`src/rtl/binary_decoder_seq_if.sv`:
```
// Bus bundle for binary_decoder_seq: enable, code handshake, decoded output,
// accept counter and the FSM state for observation.
// Handshake: a code transfers on the rising clk edge where in_valid and
// in_ready are both high. in_ready depends only on FSM state, en and reset,
// never on in_valid. The source holds code_in steady until that edge.
interface binary_decoder_seq_if #(
  parameter int IN_W = 2
) ();
  localparam int OUT_W = 2 ** IN_W;

  logic             en;
  logic [IN_W-1:0]  code_in;
  logic             in_valid;
  logic             in_ready;
  logic [OUT_W-1:0] dec_out;
  logic             out_valid;
  logic [7:0]       dec_count;
  logic [1:0]       dbg_state;

  modport slave (
    input  en, code_in, in_valid,
    output in_ready, dec_out, out_valid, dec_count, dbg_state
  );

  modport master (
    output en, code_in, in_valid,
    input  in_ready, dec_out, out_valid, dec_count, dbg_state
  );
endinterface

```
`src/rtl/binary_decoder_seq.sv`:
```
// Registered, handshaked N-to-2^N binary decoder. An accepted code is shown
// as a one-hot word for HOLD_CYCLES cycles, followed by GAP_CYCLES cycles of
// all-zero output, before the next code can be accepted. Dropping en while
// busy aborts back to IDLE.
module binary_decoder_seq #(
  parameter int IN_W        = 2,
  parameter int HOLD_CYCLES = 3,
  parameter int GAP_CYCLES  = 1
) (
  input  logic                 clk,
  input  logic                 rst_n,
  binary_decoder_seq_if.slave  bus
);
  localparam int OUT_W = 2 ** IN_W;

  // Counter reload values; the counter counts down to zero inside a phase.
  localparam logic [7:0] HOLD_LOAD = 8'(HOLD_CYCLES - 1);
  localparam logic [7:0] GAP_LOAD  = (GAP_CYCLES > 0) ? 8'(GAP_CYCLES - 1) : 8'd0;

  typedef enum logic [1:0] {
    ST_IDLE = 2'd0,
    ST_HOLD = 2'd1,
    ST_GAP  = 2'd2
  } state_t;

  state_t           state_q, state_d;
  logic [7:0]       cnt_q, cnt_d;
  logic [OUT_W-1:0] dec_q, dec_d;
  logic             valid_q, valid_d;
  logic [7:0]       count_q, count_d;
  logic             ready;
  logic             accept;

  // Ready is forced low during reset even though state already reads IDLE.
  assign ready  = rst_n && bus.en && (state_q == ST_IDLE);
  assign accept = ready && bus.in_valid;

  // Next-state and next-output logic for the IDLE / HOLD / GAP sequencer.
  always_comb begin
    state_d = state_q;
    cnt_d   = cnt_q;
    dec_d   = dec_q;
    valid_d = valid_q;
    count_d = count_q;
    case (state_q)
      ST_IDLE: begin
        dec_d   = '0;
        valid_d = 1'b0;
        if (accept) begin
          state_d = ST_HOLD;
          dec_d   = {{(OUT_W-1){1'b0}}, 1'b1} << bus.code_in;
          valid_d = 1'b1;
          cnt_d   = HOLD_LOAD;
          count_d = count_q + 8'd1;
        end
      end
      ST_HOLD: begin
        if (!bus.en) begin
          state_d = ST_IDLE;
          dec_d   = '0;
          valid_d = 1'b0;
          cnt_d   = 8'd0;
        end else if (cnt_q != 8'd0) begin
          cnt_d = cnt_q - 8'd1;
        end else begin
          dec_d   = '0;
          valid_d = 1'b0;
          if (GAP_CYCLES > 0) begin
            state_d = ST_GAP;
            cnt_d   = GAP_LOAD;
          end else begin
            state_d = ST_IDLE;
            cnt_d   = 8'd0;
          end
        end
      end
      ST_GAP: begin
        dec_d   = '0;
        valid_d = 1'b0;
        if (!bus.en) begin
          state_d = ST_IDLE;
          cnt_d   = 8'd0;
        end else if (cnt_q != 8'd0) begin
          cnt_d = cnt_q - 8'd1;
        end else begin
          state_d = ST_IDLE;
        end
      end
      default: begin
        state_d = ST_IDLE;
        dec_d   = '0;
        valid_d = 1'b0;
        cnt_d   = 8'd0;
      end
    endcase
  end

  // State, counters and registered outputs; reset clears everything at once.
  always_ff @(posedge clk or negedge rst_n) begin
    if (!rst_n) begin
      state_q <= ST_IDLE;
      cnt_q   <= 8'd0;
      dec_q   <= '0;
      valid_q <= 1'b0;
      count_q <= 8'd0;
    end else begin
      state_q <= state_d;
      cnt_q   <= cnt_d;
      dec_q   <= dec_d;
      valid_q <= valid_d;
      count_q <= count_d;
    end
  end

  assign bus.in_ready  = ready;
  assign bus.dec_out   = dec_q;
  assign bus.out_valid = valid_q;
  assign bus.dec_count = count_q;
  assign bus.dbg_state = state_q;
endmodule

```
`src/flat_wrapper.sv`:
```
// flat-port wrapper written by rule: the top's interface ports become plain ports
module binary_decoder_seq_flat 
#(
  parameter int IN_W        = 2,
  parameter int HOLD_CYCLES = 3,
  parameter int GAP_CYCLES  = 1
)
  (clk, rst_n, bus_en, bus_code_in, bus_in_valid, bus_in_ready, bus_dec_out, bus_out_valid, bus_dec_count, bus_dbg_state);
  binary_decoder_seq_if #(.IN_W(IN_W)) bus_i ();
  input  logic clk;
  input  logic rst_n;
  input wire logic [$bits(bus_i.en)-1:0] bus_en;
  input wire logic [$bits(bus_i.code_in)-1:0] bus_code_in;
  input wire logic [$bits(bus_i.in_valid)-1:0] bus_in_valid;
  output wire logic [$bits(bus_i.in_ready)-1:0] bus_in_ready;
  output wire logic [$bits(bus_i.dec_out)-1:0] bus_dec_out;
  output wire logic [$bits(bus_i.out_valid)-1:0] bus_out_valid;
  output wire logic [$bits(bus_i.dec_count)-1:0] bus_dec_count;
  output wire logic [$bits(bus_i.dbg_state)-1:0] bus_dbg_state;
  assign bus_i.en = bus_en;
  assign bus_i.code_in = bus_code_in;
  assign bus_i.in_valid = bus_in_valid;
  assign bus_in_ready = bus_i.in_ready;
  assign bus_dec_out = bus_i.dec_out;
  assign bus_out_valid = bus_i.out_valid;
  assign bus_dec_count = bus_i.dec_count;
  assign bus_dbg_state = bus_i.dbg_state;
  binary_decoder_seq #(.IN_W(IN_W), .HOLD_CYCLES(HOLD_CYCLES), .GAP_CYCLES(GAP_CYCLES)) u_core (.clk(clk), .rst_n(rst_n), .bus(bus_i));
endmodule
```
`config.mk`:
```
export PLATFORM = asap7
export DESIGN_NAME = binary_decoder_seq_flat
export DESIGN_NICKNAME = d
export VERILOG_FILES = /design/src/rtl/binary_decoder_seq_if.sv /design/src/rtl/binary_decoder_seq.sv /design/src/flat_wrapper.sv
export SDC_FILE = /design/constraint.sdc
export NUM_CORES = 1
export LEC_CHECK = 0
export BUFFER_PORTS_ARGS = -buffer_cell BUFx2_ASAP7_75t_R
export CAP_MARGIN = 5
export CORE_AREA = 2 2 7.9 8.1
export CORNER = BC
export CTS_CLUSTER_DIAMETER = 20
export DETAILED_ROUTE_END_ITERATION = 8
export DIE_AREA = 0 0 9.9 10.1
export PLACE_DENSITY = 0.79
export SLEW_MARGIN = 5
export SYNTH_ARGS = -nofsm -noshare
export SYNTH_HDL_FRONTEND = slang
export SYNTH_SLANG_ARGS = --single-unit
export TNS_END_PERCENT = 30
```
`constraint.sdc`:
```
# times in ps, capacitances in fF
create_clock -name clk -period 280 [get_ports clk]
set_clock_uncertainty 15 [all_clocks]
set_input_delay 28 -clock clk [delete_from_list [all_inputs] [get_ports clk]]
set_output_delay 28 -clock clk [all_outputs]
set_load 5 [all_outputs]
```
==> metrics.csv, run 1 <==
metric,value,unit
status,"finished, final reports clean",
cp-end-kind,flip-flop,
whs_endpoint,u_core.bus.dec_out[3],
ioPinCount,22,
numCtsBuffers,3,
wirelength,341,um
fin_tns_setup,0,ps
netlist_instances,124,
r2r-end,u_core.cnt_q[4],
worstHoldPathType,input pin to flip-flop,
die_w,9.900,um
syn_avg_cell_area,0.1516,um^2
wl_per_cell,1.571,um
synth_fa_ha_area_share,0,%
hold_start,bus_code_in[1],
final_design_area_no_fill,23.08,um^2
cts-root-buf,BUFx2,
p_leak,10.96,nW
gp_congestion,0.4716,
drc,0,
num-nets-final,180,
drtIter0Drc,40,
detailedPlace.worstSlack,67.94,ps
reg2regPathDepth,4,
cts_resized,0,
synth_comb_area_leader,simple AND/OR/NAND/NOR gates,
ys_top_cells_by_area,"DFFASRHQNx1 (46%), XNOR2x2 (6.8%), INVx1 (5.8%), AOI211x1 (3.7%), OA211x2 (3.7%)",
crit_fanout,9,
slew_violations,0,
yosysTopAreaCell,DFFASRHQNx1,
timing.rr.start,u_core.cnt_q[1],
synth_seq_cells,23,
yosys_warnings,1,
period_minus_slack,218.1,ps
pwr_density_cell,26370,nW/um^2
rsz0062_at_grt,false,
grt.total_usage,4.125,%
hpwlAfterDp,265.7,um
whs,2.760,ps
ff2ff_setup_slack,62,ps
synth_xor_xnor_area_share,6.827,%
postCtsHoldBufs,4,
die-area,99.99,um^2
worst_ep_required_time,290,ps
cts.clk_slew.worst_paths,29,ps
drive_gt1_share,38.15,%
synth.cell_area,18.79,um^2
ys_types,30,
grt_pass1_wl,556,um
start_util,54.25,%
stdcell_count,217,
rows,22,
synth_common_cells,"INVx1 (25), DFFASRHQNx1 (23), XNOR2x2 (8)",
antenna-diode-count,0,
period_share,77.91,%
relSlewSlack,72.48,%
synth_compound_area_share,18.31,%
htree_levels,1,
die_y,10.10,um
ir_worst_vdd,0.01332,V
tightest_slew,88.06,ps
start_kind,flip-flop,
drt_first_pass_iters,4,
yosys.area_share.simple,20.02,%
synthArstFlopShare,100.0,%
via_count,1303,
grt_overflow,0,
placed_area,22.26,um^2
grt_max_degree,25,
vias_per_cell,6.005,
max-clock-path-buffers,2,
cts.sinks,23,
cts_tree,done,
hold_depth,3,
ant_nets,0,
synth_top_area_share,46.39,%
crit_arrival,228,ps
hold_viol_final,0,
yosysMostFrequentCell,INVx1,
insertion_delay,35,ps
ys_seq_area_share,46.39,%
port_buffers,21,
critPathKind,flip-flop to flip-flop,
core_area,34.64,um^2
setup_ws,61.86,ps
cts_setup_buffers,0,
fmax,4.584,GHz
setup-violations-final,0,
area_delta_synth_final,22.81,%
drv_cap,0,
synth_ff_type,DFFASRHQNx1,
first_global_vias,1163,
dp.cells,208,
==> stage by stage <==
stage | total power, mW | util, %
global placement | 0.5268 | 64.27
CTS | 0.6092 | 66.41
finish | 0.6085 | 66.62
floorplan | 0.4901 | -
global route | 0.6300 | 66.62
detailed placement | 0.5328 | 64.27
==> where the power goes <==
part	switching (mW)	total, mW	internal [mW]
registers	0.0502	0.201	0.151
logic	0.186	0.331	0.146
clock network	0.0373	0.0762	0.0388
total	0.273	0.609	0.335
==> worst max-delay path by stage <==
| stage | endpoint | startpoint | cells after the start |
|---|---|---|---|
| 5_1_grt | u_core.cnt_q[4] | u_core.cnt_q[1] | 4 |
| 3_5_place_dp | u_core.cnt_q[4] | u_core.cnt_q[1] | 4 |
| 4_1_cts | u_core.bus.dec_count[7] | u_core.bus.dbg_state[0] | 4 |
| 6_report | u_core.cnt_q[4] | u_core.cnt_q[1] | 4 |
| 3_3_place_gp | u_core.cnt_q[4] | u_core.cnt_q[5] | 4 |
| 2_1_floorplan | u_core.cnt_q[4] | u_core.cnt_q[5] | 4 |
==> area by class of cell <==
class,instances,area [um^2]
Fill cell,176,11.56
Sequential cell,23,8.719
Multi-Input combinational cell,70,8.486
Timing Repair Buffer,27,1.983
Tap cell,44,1.283
Inverter,26,1.152
Tie cell,23,1.006
Clock buffer,4,0.4520
==> state kept, by name, summed over array words and instances, names as in the netlist <==
register              count
u_core.bus.out_valid      1
u_core.cnt_q              8
u_core.bus.dec_out        4
u_core.bus.dbg_state      2
u_core.bus.dec_count      8
==> per-layer routing <==
layer	routed length, um	vias up	global-route usage, %
M1	-	500	-
M2	134	727	9.565
M3	169	62	8.313
M4	21	14	1.167
M5	15	0	0.9607
M6	0	0	0
M7	0	-	0
==> kinds of logic (layout without fill, tap and decap cells) <==
group,Yosys count,count (layout)
and+or+nand+nor,34,34
AOI/OAI and AO/OA,28,28
xor gates and xnor gates,8,8
DFF,23,23
buffers and inverters,30,57
other,1,23
==> critical path, stage by stage (launching register included) <==
cell         delay (ps)
DFFASRHQNx1          54
AND3x1               44
AND5x1               46
OR2x2                23
AO221x2              24
==> placed cells by master, fill, tap and decap left out, types with 3 or more instances in the layout <==
cell,count
BUFx2,29
INVx1,25
DFFASRHQNx1,23
TIEHIx1,23
XNOR2x2,8
AND2x2,6
OA211x2,6
AOI211x1,4
OA21x2,4
NAND2x1,4
AO32x1,4
AND4x1,3
AND3x1,3
OR2x2,3
AO21x1,3
NOR2x1,3
AOI21x1,3
Note: power is estimated with default switching activity, not from simulation.
==> run 2: changes to the inputs <==
--- a/config.mk
+++ b/config.mk
@@ -7,12 +7,12 @@
 export LEC_CHECK = 0
 export BUFFER_PORTS_ARGS = -buffer_cell BUFx2_ASAP7_75t_R
 export CAP_MARGIN = 5
-export CORE_AREA = 2 2 7.9 8.1
+export CORE_AREA = 2 2 8.2 8.4
 export CORNER = BC
 export CTS_CLUSTER_DIAMETER = 20
 export DETAILED_ROUTE_END_ITERATION = 8
-export DIE_AREA = 0 0 9.9 10.1
-export PLACE_DENSITY = 0.79
+export DIE_AREA = 0 0 10.2 10.4
+export PLACE_DENSITY = 0.75
 export SLEW_MARGIN = 5
 export SYNTH_ARGS = -nofsm -noshare
 export SYNTH_HDL_FRONTEND = slang
==> constraint.sdc (replaced) <==
# times in ps, capacitances in fF
create_clock -name clk -period 198 [get_ports clk]
set_clock_uncertainty 15 [all_clocks]
set_input_delay 19.8 -clock clk [delete_from_list [all_inputs] [get_ports clk]]
set_output_delay 19.8 -clock clk [all_outputs]
set_load 5 [all_outputs]
==> metrics.csv, run 2 (synthesis results as in run 1) <==
metric,value,unit,change
mostFrequentLayoutCells,"BUFx2 (32), INVx1 (25), DFFASRHQNx1 (23), TIEHIx1 (23), BUFx3 (13)",,
cpPeakStageDelay,49,ps,-4 ps
cts.sinks,23,,unchanged
drv_cap,0,,unchanged
rsz0062_at_grt,false,,
rows,23,,+4.5%
final_design_area_no_fill,24.45,um^2,+5.9%
insertion_delay,37,ps,about the same
first_global_vias,1273,,+9.5%
drive_gt1_share,44.15,%,+6.0 points
critPathMostFrequentCell,AND5x2,,
core_area,37.89,um^2,+9.4%
crit_slowest_cell,DFFASRHQNx1,,
wirelength,365,um,+7.0%
tightest_slew,57.39,ps,-30.67 ps
drt_first_pass_iters,3,,-1
grt_pass1_wl,589,um,+5.9%
worstPathBufferInverterCount,0,,unchanged
grt.total_usage,4.300,%,+0.17 points
area_delta_synth_final,30.10,%,
start_kind,flip-flop,,
htree_levels,1,,unchanged
gp_congestion,0.5054,,+7.2%
wl_m3,185,um,+9.5%
ioPinCount,22,,unchanged
cts.clk_slew.worst_paths,31,ps,+2 ps
wl_m2,134,um,unchanged
die_w,10.20,um,+3.0%
p_leak,12.29,nW,+12%
period_minus_slack,193.2,ps,-24.96 ps
pwr_density_cell,36240,nW/um^2,+37%
numCtsBuffers,3,,unchanged
routed-wl-m4,35,um,+67%
cts-root-buf,BUFx2,,
grt_overflow,0,,unchanged
num-nets-final,195,,+8.3%
via_count,1382,,+6.1%
crit_path_cell_trace,AND5x2 > AND5x2 > OR2x2 > AO221x2,,
period_share,97.56,%,+20 points
final_common_cell,BUFx2,,
critPathKind,flip-flop to flip-flop,,
max-clock-path-buffers,2,,unchanged
crit_fanout,5,,-4
crit_family,simple AND/OR/NAND/NOR gates,,
die_y,10.40,um,+3.0%
start_util,49.60,%,-4.7 points
cp-end-kind,flip-flop,,
vias_per_cell,5.906,,-1.6%
status,"finished, final reports clean",,
port_buffers,21,,unchanged
fmax,5.177,GHz,+13%
drtIter0Drc,45,,+13%
hpwlAfterDp,288.2,um,+8.5%
die-area,106.1,um^2,+6.1%
placed_area,23.55,um^2,+5.8%
fin_util,64.52,%,-2.1 points
n_fill_cell,195,,+11%
setup-violations-final,0,,unchanged
wl_per_cell,1.560,um,-0.74%
cts_tree,done,,
grt_max_degree,25,,unchanged
ir_worst_vdd,0.009410,V,-29%
antenna-diode-count,0,,unchanged
drc,0,,unchanged
hold_viol_final,0,,unchanged
worst_ep_required_time,210,ps,-79 ps
ant_nets,0,,unchanged
worstHoldPathType,input pin to async pin,,
relSlewSlack,82.07,%,+9.6 points
crit_arrival,205,ps,-22 ps
slew_violations,0,,unchanged
==> run 2: area by class of cell <==
cell class	count	area [um^2]	share of cell area (%)
Tap cell	46	1.341	5.486
Tie cell	23	1.006	4.114
Clock inverter	1	0.08748	0.3578
Multi-Input combinational cell	70	8.675	35.48
Timing Repair Buffer	42	3.251	13.30
Clock buffer	3	0.2187	0.8945
Inverter	26	1.152	4.711
Sequential cell	23	8.719	35.66
==> run 2: final timing paths <==
kind                                  startpoint                      end  slack (ps)  cells after the start
max                              u_core.cnt_q[6]          u_core.cnt_q[4]           5                      4
min                                        rst_n  u_core.bus.dbg_state[0]           3                      4
max reg2reg                      u_core.cnt_q[6]          u_core.cnt_q[4]           5                      4
min reg2reg                u_core.bus.dec_out[1]    u_core.bus.dec_out[1]          32                      2
max in group asynchronous                  rst_n  u_core.bus.dec_count[3]         146                      4
min in group clk                  bus_code_in[0]    u_core.bus.dec_out[1]           6                      4
==> run 2: timing repair <==
action                                  in CTS  in global routing
hold endpoints to repair                    28                  0
endpoints found under the setup margin       2                  0
resized for setup                            1                  0
setup buffers                                0                  0
hold buffers                                 8                  0
==> run 2: power breakdown <==
group	total, mW	leakage (nW)	switching, mW	internal, mW
logic	0.549	9.64	0.303	0.246
clock network	0.0830	0.196	0.0586	0.0244
registers	0.254	2.46	0.0408	0.213
==> run 2: worst reg2reg max path, stage delays in order (launching register included) <==
cell and delay (ps):
DFFASRHQNx1 49, AND5x2 38, AND5x2 37, OR2x2 21, AO221x2 24
==> run 2: metal layers <==
metal | GRT usage, % | share of wire (%) | vias up
M7 | 0 | 0 | -
M6 | 0 | 0 | 0
M5 | 1.347 | 2.5 | 0
M4 | 1.248 | 9.6 | 13
M3 | 8.786 | 51 | 81
M2 | 9.479 | 37 | 758
M1 | - | - | 530
==> run 2: per-stage QoR <==
step	setup TNS (ps)	hold slack [ps]	power, mW	setup slack [ps]	std cells
after floorplan	-0.1600	-12.10	0.6970	-0.1600	146
after global placement	0	23.64	0.7966	3.285	222
after detailed placement	0	24.33	0.8048	0.3900	222
after CTS	0	4.533	0.8901	5.019	234
after global routing	0	4.034	0.9184	1.387	234
final	0	2.556	0.8861	4.826	234
==> run 3: changes to the inputs <==
--- a/config.mk
+++ b/config.mk
@@ -12,8 +12,8 @@
 export CTS_CLUSTER_DIAMETER = 20
 export DETAILED_ROUTE_END_ITERATION = 8
 export DIE_AREA = 0 0 10.2 10.4
-export PLACE_DENSITY = 0.75
-export SLEW_MARGIN = 5
+export PLACE_DENSITY = 0.8
+export SLEW_MARGIN = 10
 export SYNTH_ARGS = -nofsm -noshare
 export SYNTH_HDL_FRONTEND = slang
 export SYNTH_SLANG_ARGS = --single-unit
==> metrics.csv, run 3 (synthesis results as in run 1) <==
metric,value,unit,change
status,"finished, final reports clean",,
wirelength,394,um,+7.9%
p_int,0.5284,mW,+9.2%
area_delta_synth_final,31.03,%,
die_y,10.40,um,unchanged
start_kind,flip-flop,,
via_count,1433,,+3.7%
power.switching,0.4117,mW,+2.4%
setup-violations-final,0,,unchanged
drtIter0Drc,47,,+4.4%
relSlewSlack,83.20,%,+1.1 points
first_global_vias,1309,,+2.8%
num-nets-final,195,,unchanged
clock_power_share,11.8,%,+2.4 points
stdcell_count,234,,unchanged
slew_violations,0,,unchanged
max-clock-path-buffers,2,,unchanged
fin_tns_setup,0,ps,unchanged
gp_congestion,0.5249,,+3.9%
comb_power_share,61.0,%,-1.0 points
p_total,0.9401,mW,+6.1%
start_util,49.60,%,unchanged
antenna-diode-count,0,,unchanged
period_share,98.82,%,+1.3 points
cp-end-kind,flip-flop,,
final_design_area_no_fill,24.63,um^2,+0.72%
cpPeakStageDelay,54,ps,+5 ps
htree_levels,1,,unchanged
ir_worst_vdd,0.009501,V,+0.97%
dp.cells,223,,+0.45%
tightest_slew,53.77,ps,-3.616 ps
drv_cap,0,,unchanged
grt_max_degree,25,,unchanged
hpwlAfterDp,304,um,+5.5%
crit_family,simple AND/OR/NAND/NOR gates,,
worstPathBufferInverterCount,0,,unchanged
p_leak,12.47,nW,+1.5%
swShare,43.79,%,-1.6 points
drive_gt1_share,44.15,%,unchanged
crit_fanout,5,,unchanged
port_buffers,21,,unchanged
worstHoldPathType,input pin to flip-flop,,
grt_pass1_wl,637,um,+8.1%
critPathMostFrequentCell,AND5x2,,
ioPinCount,22,,unchanged
grt_overflow,0,,unchanged
critPathKind,flip-flop to flip-flop,,
worst_ep_required_time,209,ps,about the same
grt.total_usage,4.568,%,+0.27 points
mostFrequentLayoutCells,"BUFx2 (30), INVx1 (25), DFFASRHQNx1 (23), TIEHIx1 (23), BUFx3 (15)",,
drt_first_pass_iters,2,,-1
cts-root-buf,BUFx2,,
numCtsBuffers,3,,unchanged
hold_viol_final,0,,unchanged
placed_area,23.63,um^2,+0.37%
crit_path_cell_trace,AND5x2 > AND5x2 > OR2x2 > AO221x2,,
ant_nets,0,,unchanged
pwr_density_cell,38170,nW/um^2,+5.3%
die_w,10.20,um,unchanged
final_common_cell,BUFx2,,
seqPwrFrac,27.2,%,-1.5 points
insertion_delay,36,ps,about the same
period_minus_slack,195.7,ps,+2.486 ps
cts.clk_slew.worst_paths,30,ps,-2 ps
rows,23,,unchanged
crit_slowest_cell,DFFASRHQNx1,,
vias_per_cell,6.124,,+3.7%
cts_tree,done,,
drc,0,,unchanged
crit_arrival,207,ps,+2 ps
cts.sinks,23,,unchanged
fmax,5.111,GHz,-1.3%
wl_per_cell,1.684,um,+7.9%
rsz0062_at_grt,false,,
core_area,37.89,um^2,unchanged
die-area,106.1,um^2,unchanged
==> run 3: changes by cell type in the layout (fill, tap and decap cells not counted), sizes merged <==
cell,previous run,this run
BUF,45,46
INV,27,26
==> run 3: worst min-delay path, stage by stage <==
cell,delay (ps)
BUFx2,12
BUFx3,18
AND2x2,17
==> run 3: layout make-up <==
type	instances	area, um^2
fill	209	13.27
sequential	23	8.719
multi-input combinational	70	8.675
timing repair buffer	42	3.281
tap	46	1.341
inverter	26	1.152
tie	23	1.006
clock buffer	4	0.4520
==> run 3: repair_timing <==
| item | 4_1_cts | 5_1_grt |
|---|---|---|
| setup buffers | 0 | 1 |
| endpoints found under the setup margin | 1 | 4 |
| endpoints found under the hold margin | 27 | 0 |
| hold buffers | 6 | 0 |
| resized for setup | 0 | 1 |
| pin swaps | 1 | 0 |
==> run 3: worst paths after layout <==
check                                 startpoint                      end  slack, ps  cells after the start
setup reg to reg                 u_core.cnt_q[4]          u_core.cnt_q[4]          2                      4
hold reg to reg            u_core.bus.dec_out[1]    u_core.bus.dec_out[1]         32                      2
min in group asynchronous                  rst_n  u_core.bus.dec_count[4]          5                      4
setup / recovery                 u_core.cnt_q[4]          u_core.cnt_q[4]          2                      4
max in group asynchronous                  rst_n    u_core.bus.dec_out[2]        146                      4
hold / removal                            bus_en  u_core.bus.dbg_state[1]          2                      3
==> run 3: power by group through the flow <==
stage / clock (mW) / combinational (mW) / sequential [mW]
3_3_place_gp: 0 / 0.550 / 0.260
5_1_grt: 0.116 / 0.593 / 0.260
4_1_cts: 0.111 / 0.565 / 0.258
3_5_place_dp: 0 / 0.561 / 0.263
6_report: 0.110 / 0.573 / 0.256
2_1_floorplan: 0 / 0.427 / 0.270
==> run 3: metrics by stage <==
step / setup slack, ps / hold slack, ps / utilization [%]
after floorplan: -0.1600 / -12.10 / -
after global placement: 4.643 / 23.47 / 62.37
after detailed placement: 1.597 / 24.15 / 62.37
after CTS: 1.327 / 0.5839 / 64.72
after global routing: 0.3494 / 1.507 / 64.99
final: 2.340 / 1.855 / 64.99
==> run 3: metal layers <==
layer  wire (um)  vias to the layer above  share of wire (%)  global-route usage, %
M4            29                       18                7.4                  1.209
M5             7                        0                1.8                 0.8850
M1             -                      530                  -                      -
M6             0                        0                  0                      0
M2           135                      800                 34                  9.433
M3           221                       85                 56                  10.36
M7             0                        -                  0                      0
